==> src/rtl/clk_gate_ctrl.sv <==
// Clock-gate enable sequencer: wakes CLK_GATE, waits a settle time before granting, and holds the clock through an idle hold-off.
// Optional CLK_GATE_TEST_EN build adds a test_mode input that forces CLK_EN high for scan/DFT.
module clk_gate_ctrl #(
  parameter int NUM_REQ  = 4,
  parameter int WAKE_CYC = 2,
  parameter int IDLE_CYC = 8,
  parameter int CNT_W    = 4
) (
  input  logic               clk,
  input  logic               RST,
  input  logic [NUM_REQ-1:0] req,
`ifdef CLK_GATE_TEST_EN
  input  logic               test_mode,
`endif
  output logic [NUM_REQ-1:0] grant,
  output logic               CLK_EN,
  output logic [1:0]         gate_state
);

  typedef enum logic [1:0] {
    ST_OFF  = 2'd0,
    ST_WAKE = 2'd1,
    ST_ON   = 2'd2,
    ST_HOLD = 2'd3
  } state_t;

  localparam logic [CNT_W-1:0] WAKE_LOAD = CNT_W'(WAKE_CYC - 1);
  localparam logic [CNT_W-1:0] IDLE_LOAD = CNT_W'(IDLE_CYC - 1);
  localparam logic [CNT_W-1:0] CNT_ONE   = CNT_W'(1);
  localparam logic [CNT_W-1:0] CNT_ZERO  = '0;

  state_t             state_q, state_d;
  logic [CNT_W-1:0]   cnt_q, cnt_d;
  logic               clk_en_q, clk_en_d;
  logic [NUM_REQ-1:0] grant_q, grant_d;
  logic               any_req;
  logic               cnt_done;

  assign any_req  = |req;
  assign cnt_done = (cnt_q == CNT_ZERO);

  always_ff @(posedge clk or negedge RST) begin
    if (!RST) begin
      state_q  <= ST_OFF;
      cnt_q    <= CNT_ZERO;
      clk_en_q <= 1'b0;
      grant_q  <= '0;
    end else begin
      state_q  <= state_d;
      cnt_q    <= cnt_d;
      clk_en_q <= clk_en_d;
      grant_q  <= grant_d;
    end
  end

  always_comb begin
    state_d  = state_q;
    cnt_d    = cnt_q;
    clk_en_d = clk_en_q;
    grant_d  = grant_q;
    case (state_q)
      ST_OFF: begin
        clk_en_d = 1'b0;
        grant_d  = '0;
        if (any_req) begin
          state_d  = ST_WAKE;
          clk_en_d = 1'b1;
          cnt_d    = WAKE_LOAD;
        end
      end
      // Settle time always runs to completion so the gate never toggles mid-wake.
      ST_WAKE: begin
        clk_en_d = 1'b1;
        grant_d  = '0;
        if (!cnt_done) begin
          cnt_d = cnt_q - CNT_ONE;
        end else begin
          state_d = ST_ON;
          grant_d = req;
        end
      end
      ST_ON: begin
        clk_en_d = 1'b1;
        if (any_req) begin
          grant_d = req;
        end else begin
          state_d = ST_HOLD;
          grant_d = '0;
          cnt_d   = IDLE_LOAD;
        end
      end
      // A request on the final hold cycle takes priority over shutting off.
      ST_HOLD: begin
        clk_en_d = 1'b1;
        grant_d  = '0;
        if (any_req) begin
          state_d = ST_ON;
          grant_d = req;
        end else if (!cnt_done) begin
          cnt_d = cnt_q - CNT_ONE;
        end else begin
          state_d  = ST_OFF;
          clk_en_d = 1'b0;
        end
      end
      default: begin
        state_d  = ST_OFF;
        clk_en_d = 1'b0;
        grant_d  = '0;
        cnt_d    = CNT_ZERO;
      end
    endcase
  end

  assign grant      = grant_q;
  assign gate_state = state_q;

`ifdef CLK_GATE_TEST_EN
  assign CLK_EN = clk_en_q | test_mode;
`else
  assign CLK_EN = clk_en_q;
`endif

endmodule
==> config.mk <==
export PLATFORM = asap7
export DESIGN_NAME = clk_gate_ctrl
export DESIGN_NICKNAME = d
export VERILOG_FILES = /design/src/rtl/clk_gate_ctrl.sv
export SDC_FILE = /design/constraint.sdc
export NUM_CORES = 1
export LEC_CHECK = 0
export BUFFER_PORTS_ARGS = -buffer_cell BUFx2_ASAP7_75t_R
export CAP_MARGIN = 30
export CORE_AREA = 1.5 1.5 5.6 5.8
export CORNER = BC
export DETAILED_ROUTE_END_ITERATION = 12
export DIE_AREA = 0 0 7.1 7.3
export PLACE_DENSITY_LB_ADDON = 0.12
export REMOVE_ABC_BUFFERS = 1
export SYNTH_ARGS = -nofsm -noshare
export SYNTH_HDL_FRONTEND = slang
export SYNTH_SLANG_ARGS = --single-unit
==> constraint.sdc <==
# times in ps, capacitances in fF
create_clock -name clk -period 425 [get_ports clk]
set_input_delay 21.25 -clock clk [delete_from_list [all_inputs] [get_ports clk]]
set_output_delay 21.25 -clock clk [all_outputs]
set_load 10 [all_outputs]
Word level (Yosys, flattened, before mapping)
Index checks and enable logic that the tools add are counted.
{"block": "classes", "addsub": 1, "mux": 18, "reduce_logical": 7, "n_eq_ne": 8}
{"operator": "$mux 4", "n": 6}
{"operator": "$pmux 4 s4", "n": 1}
{"operator": "$pmux 4 s3", "n": 1}
{"operator": "$mux 2", "n": 5}
{"operator": "$ne 2x2->1 const B", "n": 4}
{"operator": "$pmux 2 s4", "n": 1}
{"operator": "$eq 2x2->1 const B", "n": 2}
{"operator": "$logic_not 4->1", "n": 1}
{"operator": "$reduce_and 4->1", "n": 1}
{"operator": "$reduce_or 2->1", "n": 2}
{"operator": "$reduce_or 4->1", "n": 1}
{"operator": "$sub 4x1->4 const B", "n": 1}
{"operator": "$mux 1", "n": 3}
{"operator": "$ne 3x3->1 const B", "n": 1}
{"operator": "$pmux 1 s3", "n": 1}
{"operator": "$reduce_and 3->1", "n": 1}
{"operator": "$eq 2x1->1 const B", "n": 1}
{"operator": "$logic_not 2->1", "n": 1}
{"block": "word_totals", "wordCells": 38, "in_bits": 6, "output_inout_bits": 7, "reg_bits": 11}

Longest topological paths before layout
Gate-level depths: netlist of run 1.
{"block": "depth", "word_depth": 4, "mapped_depth": 5, "ltp_nobuf": 4}

Worst setup path after synthesis of run 1
Ideal clock, no wire load.
{"block": "synth_timing", "path_type": "reg2reg", "start": "register state_q[1], in the netlist gate_state[1]", "end": "register cnt_q[0]", "path_stages_with_launch": 5, "arrival_time_ps": 165.1, "path_buffers": 0, "setup_ps": 14.9, "period_less_slack_ps": 180.1, "setup_slack_ps": 244.9, "t_required_ps": 410.1, "path_cell_list": "DFFASRHQNx1 INVx1 NAND2x1 AO21x1 OA211x2"}
{"block": "synth_between", "elab_chain_len": 3, "word_cells_on_any_way": 9}
{"element": "from (decl)", "line": "32", "rtl": "state_t state_q, state_d;"}
{"element": "from (signal assigned)", "line": "49", "rtl": "state_q <= state_d;"}
{"element": "$eq 2x2->1 / $logic_not 2->1 (equally long branches)", "line": "61", "rtl": "case (state_q)"}
{"element": "$ne 2x2->1 (no line)"}
{"element": "$reduce_and 3->1 (no line)"}
{"element": "to (signal assigned)", "line": "50", "rtl": "cnt_q <= cnt_d;"}
{"element": "to (decl)", "line": "33", "rtl": "logic [CNT_W-1:0] cnt_q, cnt_d;"}
Several ways; a longest one is shown, not always the timed one.
A chain may end at the register's enable or synchronous reset.

Final worst setup path of run 1
{"block": "layout_timing", "start": "register cnt_q[0]", "end": "register grant_q[3], in the netlist grant[3]"}
{"block": "layout_between", "elab_chain_len": 3}
{"element": "$logic_not 4->1", "line": "40", "rtl": "assign cnt_done = (cnt_q == CNT_ZERO);"}
{"element": "$mux 4", "line": "75", "rtl": "if (!cnt_done) begin"}
{"element": "$pmux 4 s3", "line": "61"}
{"element": "named net grant_d[3]", "line": "35", "rtl": "logic [NUM_REQ-1:0] grant_q, grant_d;"}
{"element": "to (signal assigned)", "line": "52", "rtl": "grant_q <= grant_d;"}
{"element": "to (decl)", "line": "35"}
The timed path passes the listed nets, and every way through them passes these cells.

==> results of run 1 <==
-- per-layer routing --
metal  wire, microns  part of all wire, %  GRT usage (%)  vias to the layer above
M3                76                   49           8.39                       33
M2                54                   35           7.17                      323
M4                12                  7.7           1.70                       11
M6                 0                    0              0                        0
M7                 0                    0              0                        -
M5                11                  7.1           2.21                        0
M1                 -                    -              -                      245
-- worst max path at each step --
stage                              from       endpoint  slack (ps)  cells after the start
after detailed placement       cnt_q[0]       grant[3]         260                      4
after global routing      gate_state[1]  gate_state[1]         250                      2
after global placement         cnt_q[0]       grant[3]         261                      4
after floorplan           gate_state[1]       cnt_q[0]         245                      4
after CTS                      cnt_q[0]       grant[3]         257                      4
final                          cnt_q[0]       grant[3]         255                      4
-- power by group through the flow --
stage / logic [W] / registers (W) / clock network (W)
after floorplan: 0.0000851 / 0.0000680 / 0
after global placement: 0.0000983 / 0.0000702 / 0
after detailed placement: 0.0000989 / 0.0000704 / 0
after CTS: 0.0000994 / 0.0000697 / 0.0000258
after global routing: 0.000103 / 0.0000706 / 0.0000276
final: 0.0000993 / 0.0000696 / 0.0000255
-- synth_stat cells --
cell	n
BUFx3	1
AND5x1	1
DFFASRHQNx1	11
NAND2x1	7
OR3x2	1
INVx4	1
AND3x1	2
TIEHIx1	1
INVx1	10
BUFx6f	1
OAI21x1	2
NAND3x1	1
AND2x2	5
OA21x2	3
AND3x2	1
OR4x1	2
NOR3x1	1
NOR2x1	1
OR3x1	5
OA211x2	3
AO21x1	3
-- area by class of cell --
| cell class | instances | area, sq um | area share (%) |
|---|---|---|---|
| tap | 30 | 0.875 | 7.93 |
| tie | 11 | 0.481 | 4.36 |
| timing repair buffer | 13 | 0.948 | 8.59 |
| clock buffer | 4 | 0.292 | 2.64 |
| sequential | 11 | 4.17 | 37.8 |
| multi-input combinational | 38 | 3.75 | 33.9 |
| inverter | 11 | 0.525 | 4.76 |
-- state kept, by name, indices dropped and copies added, names as in the netlist --
register    count
cnt_q           4
grant           4
gate_state      2
CLK_EN          1
-- repair_timing --
item | in CTS | in global routing
resized for setup | 0 | 0
hold endpoints to repair | 11 | 0
hold buffers | 1 | 0
-- per-stage QoR --
stage	utilization, %	std cells	area (sq um)
global placement	65.1	113	10.7
global route	67.3	118	11.0
floorplan	-	71	8.92
CTS	67.3	118	11.0
detailed placement	65.1	113	10.7
finish	67.3	118	11.0
-- placed cells by master (no fill, tap or decap), types with 3 or more instances in the layout --
cell type,count
AND2x2,5
AO21x1,3
BUFx2,17
DFFASRHQNx1,11
INVx1,10
NAND2x1,7
OA211x2,3
OA21x2,3
OR3x1,5
TIEHIx1,11
-- cell families (layout without fill, tap and decap cells) --
group                  after synthesis  after routing  share of synthesized area, %
AOI/OAI and AO/OA                   11             11                          13.2
buffers and inverters               13             28                          8.70
DFF                                 11             11                          47.8
other                                1             11                         0.502
and+or+nand+nor                     27             27                          29.8
==> results.toml, run 1 <==
[placed_design]
place_ws_ps = 260
dp_hpwl_microns = 123
port_buffers = 12
gp_congestion = 0.531

[timing]
hold_ws_ps = 1.77
setup_tns_ps = 0
rsz0062_at_grt = "no"
slew_headroom_pct = 78.6
finalWorstSetupSlack_ps = 255
setup_viol = 0
period_share_pct = 40.0
period_minus_slack_ps = 170
skew_ps = 2.37
maxSlewViolCount = 0
fmaxAchievable_mhz = 5880
final-hold-violation-count = 0
worst_pin_slew_ps = 68.5

[power]
seqPwrFrac_pct = 35.8
power_density_mw_per_mm2 = 17600
power_w = 0.000194
comb_power_share_pct = 51.1
ir_drop_mv = 3.63
clock_power_share_pct = 13.1
power.share.switching_pct = 46.5
power.leakage_nw = 5.29
intPower_w = 0.000104
p_switching_w = 0.0000904

[worst_setup_path]
path_common_cell = "NAND2x1"
crit_fanout = 7
reg2reg_from = "cnt_q[0]"
cp_cell_sequence = "NAND2x1 -> OR4x1 -> NAND2x1 -> AND2x2"
cp_slowest_cell = "DFFASRHQNx1"
critPathLaunchType = "register"
criticalPathCategory = "reg2reg"
reg2regPathDepth = 4
cp-end-kind = "register"
cp_data_arrival_time_ps = 186
rrSetupSlack_ps = 255
crit_required_ps = 441
slowest_delay_ps = 59
r2r-end = "grant[3]"
cp_top_family = "simple AND/OR/NAND/NOR gates"
crit_buf_inv = 0

[die]
initial_core_util_pct = 53.2
coreArea_sq_um = 16.4
die_area_sq_um = 51.8
fp.dieW_microns = 7.10
chipHeight_microns = 7.30
ios = 13
rows = 15

[final_layout]
num-fill-cells = 93
area_growth_pct = 26.6
nNetsFinal = 95
layout-drive-gt1-share_pct = 35.2
diodes = 0

[routing]
vias = 612
ant_nets = 0
drc = 0
post_drt_wl_per_cell_microns = 1.31
first_pass_iters = 2
routed_wl_microns = 155
drt_iter0_markers = 2
via_per_inst = 5.19

[grt]
grt_start_max_net_pins = 12
grt-ovfl-total = 0
grt_pass1_wl_microns = 257
grt_use_total_pct = 3.99
grt_pass1_vias = 620

[job]
drv_cap = 0

[synth]
syn-instance-count = 63
synth_seq_cells = 11
synth_top_area_cell = "DFFASRHQNx1"
synth_area_sq_um = 8.72
synth_top_cell_area_share_pct = 47.8
syn_avg_cell_area_sq_um = 0.138
synth_area_leaders = "DFFASRHQNx1, NAND2x1, AND2x2, INVx1, OR3x1"
seq_area_frac_synth_pct = 47.8
synthDistinctLibCells = 21
ys_warn_count = 1

[cts]
cts_buffer_depth = 2
cts_tree = "built"
insertion_delay_ps = 30
htree_num_levels = 1
cts_setup_buffers = 0
path_clk_slew_ps = 16
cts_buffers = 3
clk_root_buffer_cell = "BUFx2"
clock-sinks = 11

[worst_hold_path]
min_path_type = "in2async"

[status]
outcome = "finished, final reports clean"
(Power assumes the default switching activity.)
==> inputs of run 2 (changes only) <==
CORE_AREA = unset   (was 1.5 1.5 5.6 5.8)
CORE_MARGIN = 1.5   (was unset)
CORE_UTILIZATION = 53   (was unset)
DIE_AREA = unset   (was 0 0 7.1 7.3)
clock period = 170 ps   (was 425 ps; I/O delays follow)
==> results.toml, run 2 (synthesis gave the netlist of run 1 again) <==
[status]
outcome = "finished with violations"
violations = "hold timing"

[worst_setup_path]
cp_cell_sequence = "OR4x1 -> NAND2x1 -> AND2x2"
criticalPathCategory = "reg2reg"
crit_required_ps = 186
cp_slowest_cell = "DFFASRHQNx1"
cp-end-kind = "register"
cp_data_arrival_time_ps = 178
cp_top_family = "simple AND/OR/NAND/NOR gates"
critPathLaunchType = "register"
crit_fanout = 9
crit_buf_inv = 0
slowest_delay_ps = 68

[power]
power_density_mw_per_mm2 = 43500
p_switching_w = 0.000230
power.share.switching_pct = 45.6
seqPwrFrac_pct = 33.4
ir_drop_mv = 10.2
power.leakage_nw = 5.82
intPower_w = 0.000275
comb_power_share_pct = 53.9
clock_power_share_pct = 12.7

[final_layout]
final_common_cell = "BUFx2"
diodes = 0
stdcell_count = 124
nNetsFinal = 103
area_growth_pct = 33.1
final_cell_mix = "BUFx2, DFFASRHQNx1, TIEHIx1, INVx1, NAND2x1"
layout-drive-gt1-share_pct = 40.6

[timing]
period_share_pct = 95.3
skew_ps = 1.70
worst_pin_slew_ps = 65.6
period_minus_slack_ps = 162
slew_headroom_pct = 79.5
setup_tns_ps = 0
setup_viol = 0
rsz0062_at_grt = "no"
fmaxAchievable_mhz = 6170
hold_ws_ps = -0.658
maxSlewViolCount = 0
final-hold-violation-count = 2

[routing]
wl_m2_microns = 51
dr_wl_m4_microns = 12
post_drt_wl_per_cell_microns = 1.21
drt_iter0_markers = 5
routed_wl_microns = 150
vias = 680
first_pass_iters = 2
ant_nets = 0
wl_m3_microns = 77
drc = 0
via_per_inst = 5.48

[cts]
clk_root_buffer_cell = "BUFx2"
clock-sinks = 11
insertion_delay_ps = 30
cts_buffer_depth = 2
cts_tree = "built"
htree_num_levels = 1
cts_buffers = 3
cts_setup_buffers = 0
path_clk_slew_ps = 15
cts_resized = 0

[die]
fp.dieW_microns = 7.06
ios = 13
chipHeight_microns = 7.06
die_area_sq_um = 49.8
rows = 14
initial_core_util_pct = 57.7
coreArea_sq_um = 15.1

[grt]
grt-ovfl-total = 0
grt_util_m2_pct = 8.06
globalRoutem4Util_pct = 2.00
grt_use_total_pct = 4.19
gr-usage-m3_pct = 8.38
grt_pass1_vias = 633
grt_start_max_net_pins = 12
grt_pass1_wl_microns = 263
gr-max-usage-layer = "M3"

[placed_design]
place_inst = 114
dp_hpwl_microns = 116
port_buffers = 12
gp_congestion = 0.536

[worst_hold_path]
min_path_type = "in2async"

[job]
drv_cap = 0
[run 2: cell types whose count changed in the layout (fill, tap and decap cells not counted), sizes merged]
cell	before	now
BUF	17	25
[run 2: repair_timing]
action / 4_1_cts / 5_1_grt
endpoints found under the hold margin: 15 / 0
hold buffers: 6 / 0
endpoints found under the setup margin: 0 / 0
[run 2: cell type report]
type                            instances  area [sq um]
Sequential cell                        11          4.17
Fill cell                              74          3.50
Inverter                               11         0.525
Tap cell                               28         0.816
Timing Repair Buffer                   21          1.57
Clock buffer                            4         0.292
Multi-Input combinational cell         38          3.75
Tie cell                               11         0.481
[run 2: layer usage]
layer  vias to the layer above  share of wire [%]
M7                           -                  0
M3                          42                 51
M6                           0                  0
M5                           0                6.0
M4                          14                8.0
M1                         261                  -
M2                         363                 34
[run 2: power by group through the flow]
stage                     sequential (W)  combinational (W)  clock [W]
after global placement          0.000170           0.000267          0
after global routing            0.000171           0.000281  0.0000692
after floorplan                 0.000170           0.000213          0
final                           0.000169           0.000272  0.0000641
after detailed placement        0.000171           0.000268          0
after CTS                       0.000169           0.000272  0.0000635
[run 2: worst min-delay path, cell delays in order]
cell,delay [ps]
BUFx2,10
BUFx2,11
BUFx2,22
[run 2: metrics by stage]
stage               power, W  utilization, %  instance area, sq um  hold slack, ps  setup WS (ps)
floorplan           0.000383               -                  8.92           -8.40          -10.1
global placement    0.000438            72.0                  10.9            13.1           15.1
CTS                 0.000504            76.8                  11.6           0.454           10.9
finish              0.000505            76.8                  11.6          -0.658           8.05
global route        0.000522            76.8                  11.6           0.186           4.11
detailed placement  0.000439            72.0                  10.9            13.0           14.1
[run 2: worst paths after layout]
| path | start | end | slack, ps | cells past startpoint |
|---|---|---|---|---|
| hold reg to reg | cnt_q[3] | cnt_q[3] | 50 | 2 |
| min in group clk | req[2] | grant[2] | 2 | 3 |
| setup reg to reg | gate_state[0] | grant[3] | 8 | 3 |
| hold / removal | RST | cnt_q[2] | -0.7 | 3 |
| setup / recovery | gate_state[0] | grant[3] | 8 | 3 |
| max in group asynchronous | RST | grant[1] | 159 | 3 |
==> inputs of run 3 (changes only) <==
CORE_UTILIZATION = 45   (was 53)
==> results.toml, run 3 (synthesis gave the netlist of run 1 again) <==
[cts]
cts_tree = "built"
path_clk_slew_ps = 16
insertion_delay_ps = 29
cts_buffers = 3
clock-sinks = 11
cts_buffer_depth = 2
htree_num_levels = 1
clk_root_buffer_cell = "BUFx2"

[worst_setup_path]
cp_top_family = "buffers and inverters"
reg2reg_from = "gate_state[0]"
path_depth = 3
crit_fanout = 5
rrSetupSlack_ps = 17
cp-end-kind = "output pin"
criticalPathCategory = "reg2out"
reg2regPathDepth = 3
cp_cell_sequence = "INVx1 -> BUFx3 -> BUFx2"
cp_slowest_cell = "DFFASRHQNx1"
slowest_delay_ps = 54
cp_data_arrival_time_ps = 149
r2r-end = "grant[1]"
cp-startpoint = "gate_state[1]"
crit_buf_inv = 3
crit_required_ps = 162
critPathLaunchType = "register"
endpoint = "gate_state[1]"

[final_layout]
nNetsFinal = 106
final_util_pct = 67.3
num-fill-cells = 121
final_cell_mix = "BUFx2, DFFASRHQNx1, TIEHIx1, INVx1, NAND2x1"
stdcell_count = 129
seq_area_sq_um = 4.17
multi_input_comb_area_sq_um = 3.75
area_growth_pct = 36.8
layout-drive-gt1-share_pct = 42.4
diodes = 0
final_common_cell = "BUFx2"

[grt]
grt_pass1_wl_microns = 260
grt_use_total_pct = 3.90
grt_pass1_vias = 623
grt-ovfl-total = 0
grt_start_max_net_pins = 12

[die]
initial_core_util_pct = 49.2
rows = 15
chipHeight_microns = 7.40
fp.dieW_microns = 7.40
die_area_sq_um = 54.8
coreArea_sq_um = 17.7
ios = 13

[power]
ir_drop_mv = 10.7
clock_power_share_pct = 12.1
power.leakage_nw = 6.06
p_switching_w = 0.000231
intPower_w = 0.000290
power_density_mw_per_mm2 = 43700
power_w = 0.000521
power.share.switching_pct = 44.4
seqPwrFrac_pct = 31.0
comb_power_share_pct = 56.9

[timing]
setup_viol = 0
final-hold-violation-count = 0
rsz0062_at_grt = "no"
setup_tns_ps = 0
maxSlewViolCount = 0
period_minus_slack_ps = 157
skew_ps = 1.81
worst_pin_slew_ps = 56.6
slew_headroom_pct = 82.3
period_share_pct = 92.5
hold_ws_ps = 0.963
fmaxAchievable_mhz = 6360

[routing]
via_per_inst = 5.08
post_drt_wl_per_cell_microns = 1.20
ant_nets = 0
first_pass_iters = 4
vias = 655
routed_wl_microns = 155
drc = 0
dr_wl_m4_microns = 12
drt_iter0_markers = 9
highest_layer = "M5"
wl_m2_microns = 60
wl_m3_microns = 75

[job]
drv_cap = 0

[placed_design]
gp_congestion = 0.497
port_buffers = 12
dp_hpwl_microns = 124
place_inst = 119

[status]
outcome = "finished, final reports clean"

[worst_hold_path]
min_path_type = "in2async"
==> run 3: changes by cell type in the layout (fill, tap and decap cells not counted), sizes merged <==
cell  previous run  this run
BUF             25        28
==> run 3: what timing repair did <==
item,4_1_cts,5_1_grt
resized for setup,0,0
endpoints found under the setup margin,0,0
endpoints found under the hold margin,15,0
setup buffers,0,0
hold buffers,6,0
==> run 3: worst min-delay path by stage <==
stage,start,end,slack (ps),cells after the start
floorplan,RST,CLK_EN,-8,0
global placement,RST,cnt_q[3],13,1
detailed placement,RST,cnt_q[3],13,1
CTS,RST,cnt_q[0],1,3
global route,RST,cnt_q[0],2,3
finish,RST,cnt_q[3],1,3
==> run 3: per-layer routing <==
metal / up-vias / global-route usage (%)
M1: 267 / -
M2: 342 / 8.31
M3: 37 / 7.70
M4: 9 / 1.67
M5: 0 / 1.38
M6: 0 / 0
M7: - / 0
==> run 3: worst reg2reg max path, stage delays in order, from the launching register on <==
cell	delay, ps
DFFASRHQNx1	64
OR4x1	39
NAND2x1	19
AND2x2	19
==> run 3: metrics by stage <==
| step | instance area (sq um) | setup slack, ps |
|---|---|---|
| floorplan | 8.92 | -10.1 |
| global placement | 11.2 | 20.5 |
| detailed placement | 11.2 | 18.2 |
| CTS | 11.9 | 12.6 |
| global route | 11.9 | 7.28 |
| finish | 11.9 | 12.8 |
==> run 3: cell type report <==
| class | count | share of cell area, % |
|---|---|---|
| well taps | 30 | 7.33 |
| tie cells | 11 | 4.03 |
| multi-input cells | 38 | 31.4 |
| inverters | 11 | 4.40 |
| clock buffers | 4 | 2.44 |
| repair buffers | 24 | 15.4 |
| flip-flops and latches | 11 | 35.0 |
==> run 3: power groups by stage <==
stage	registers, W	logic, W	clock network [W]
after detailed placement	0.000164	0.000293	0
after global placement	0.000163	0.000294	0
final	0.000162	0.000296	0.0000630
after floorplan	0.000170	0.000213	0
after CTS	0.000162	0.000298	0.0000642
after global routing	0.000164	0.000309	0.0000665
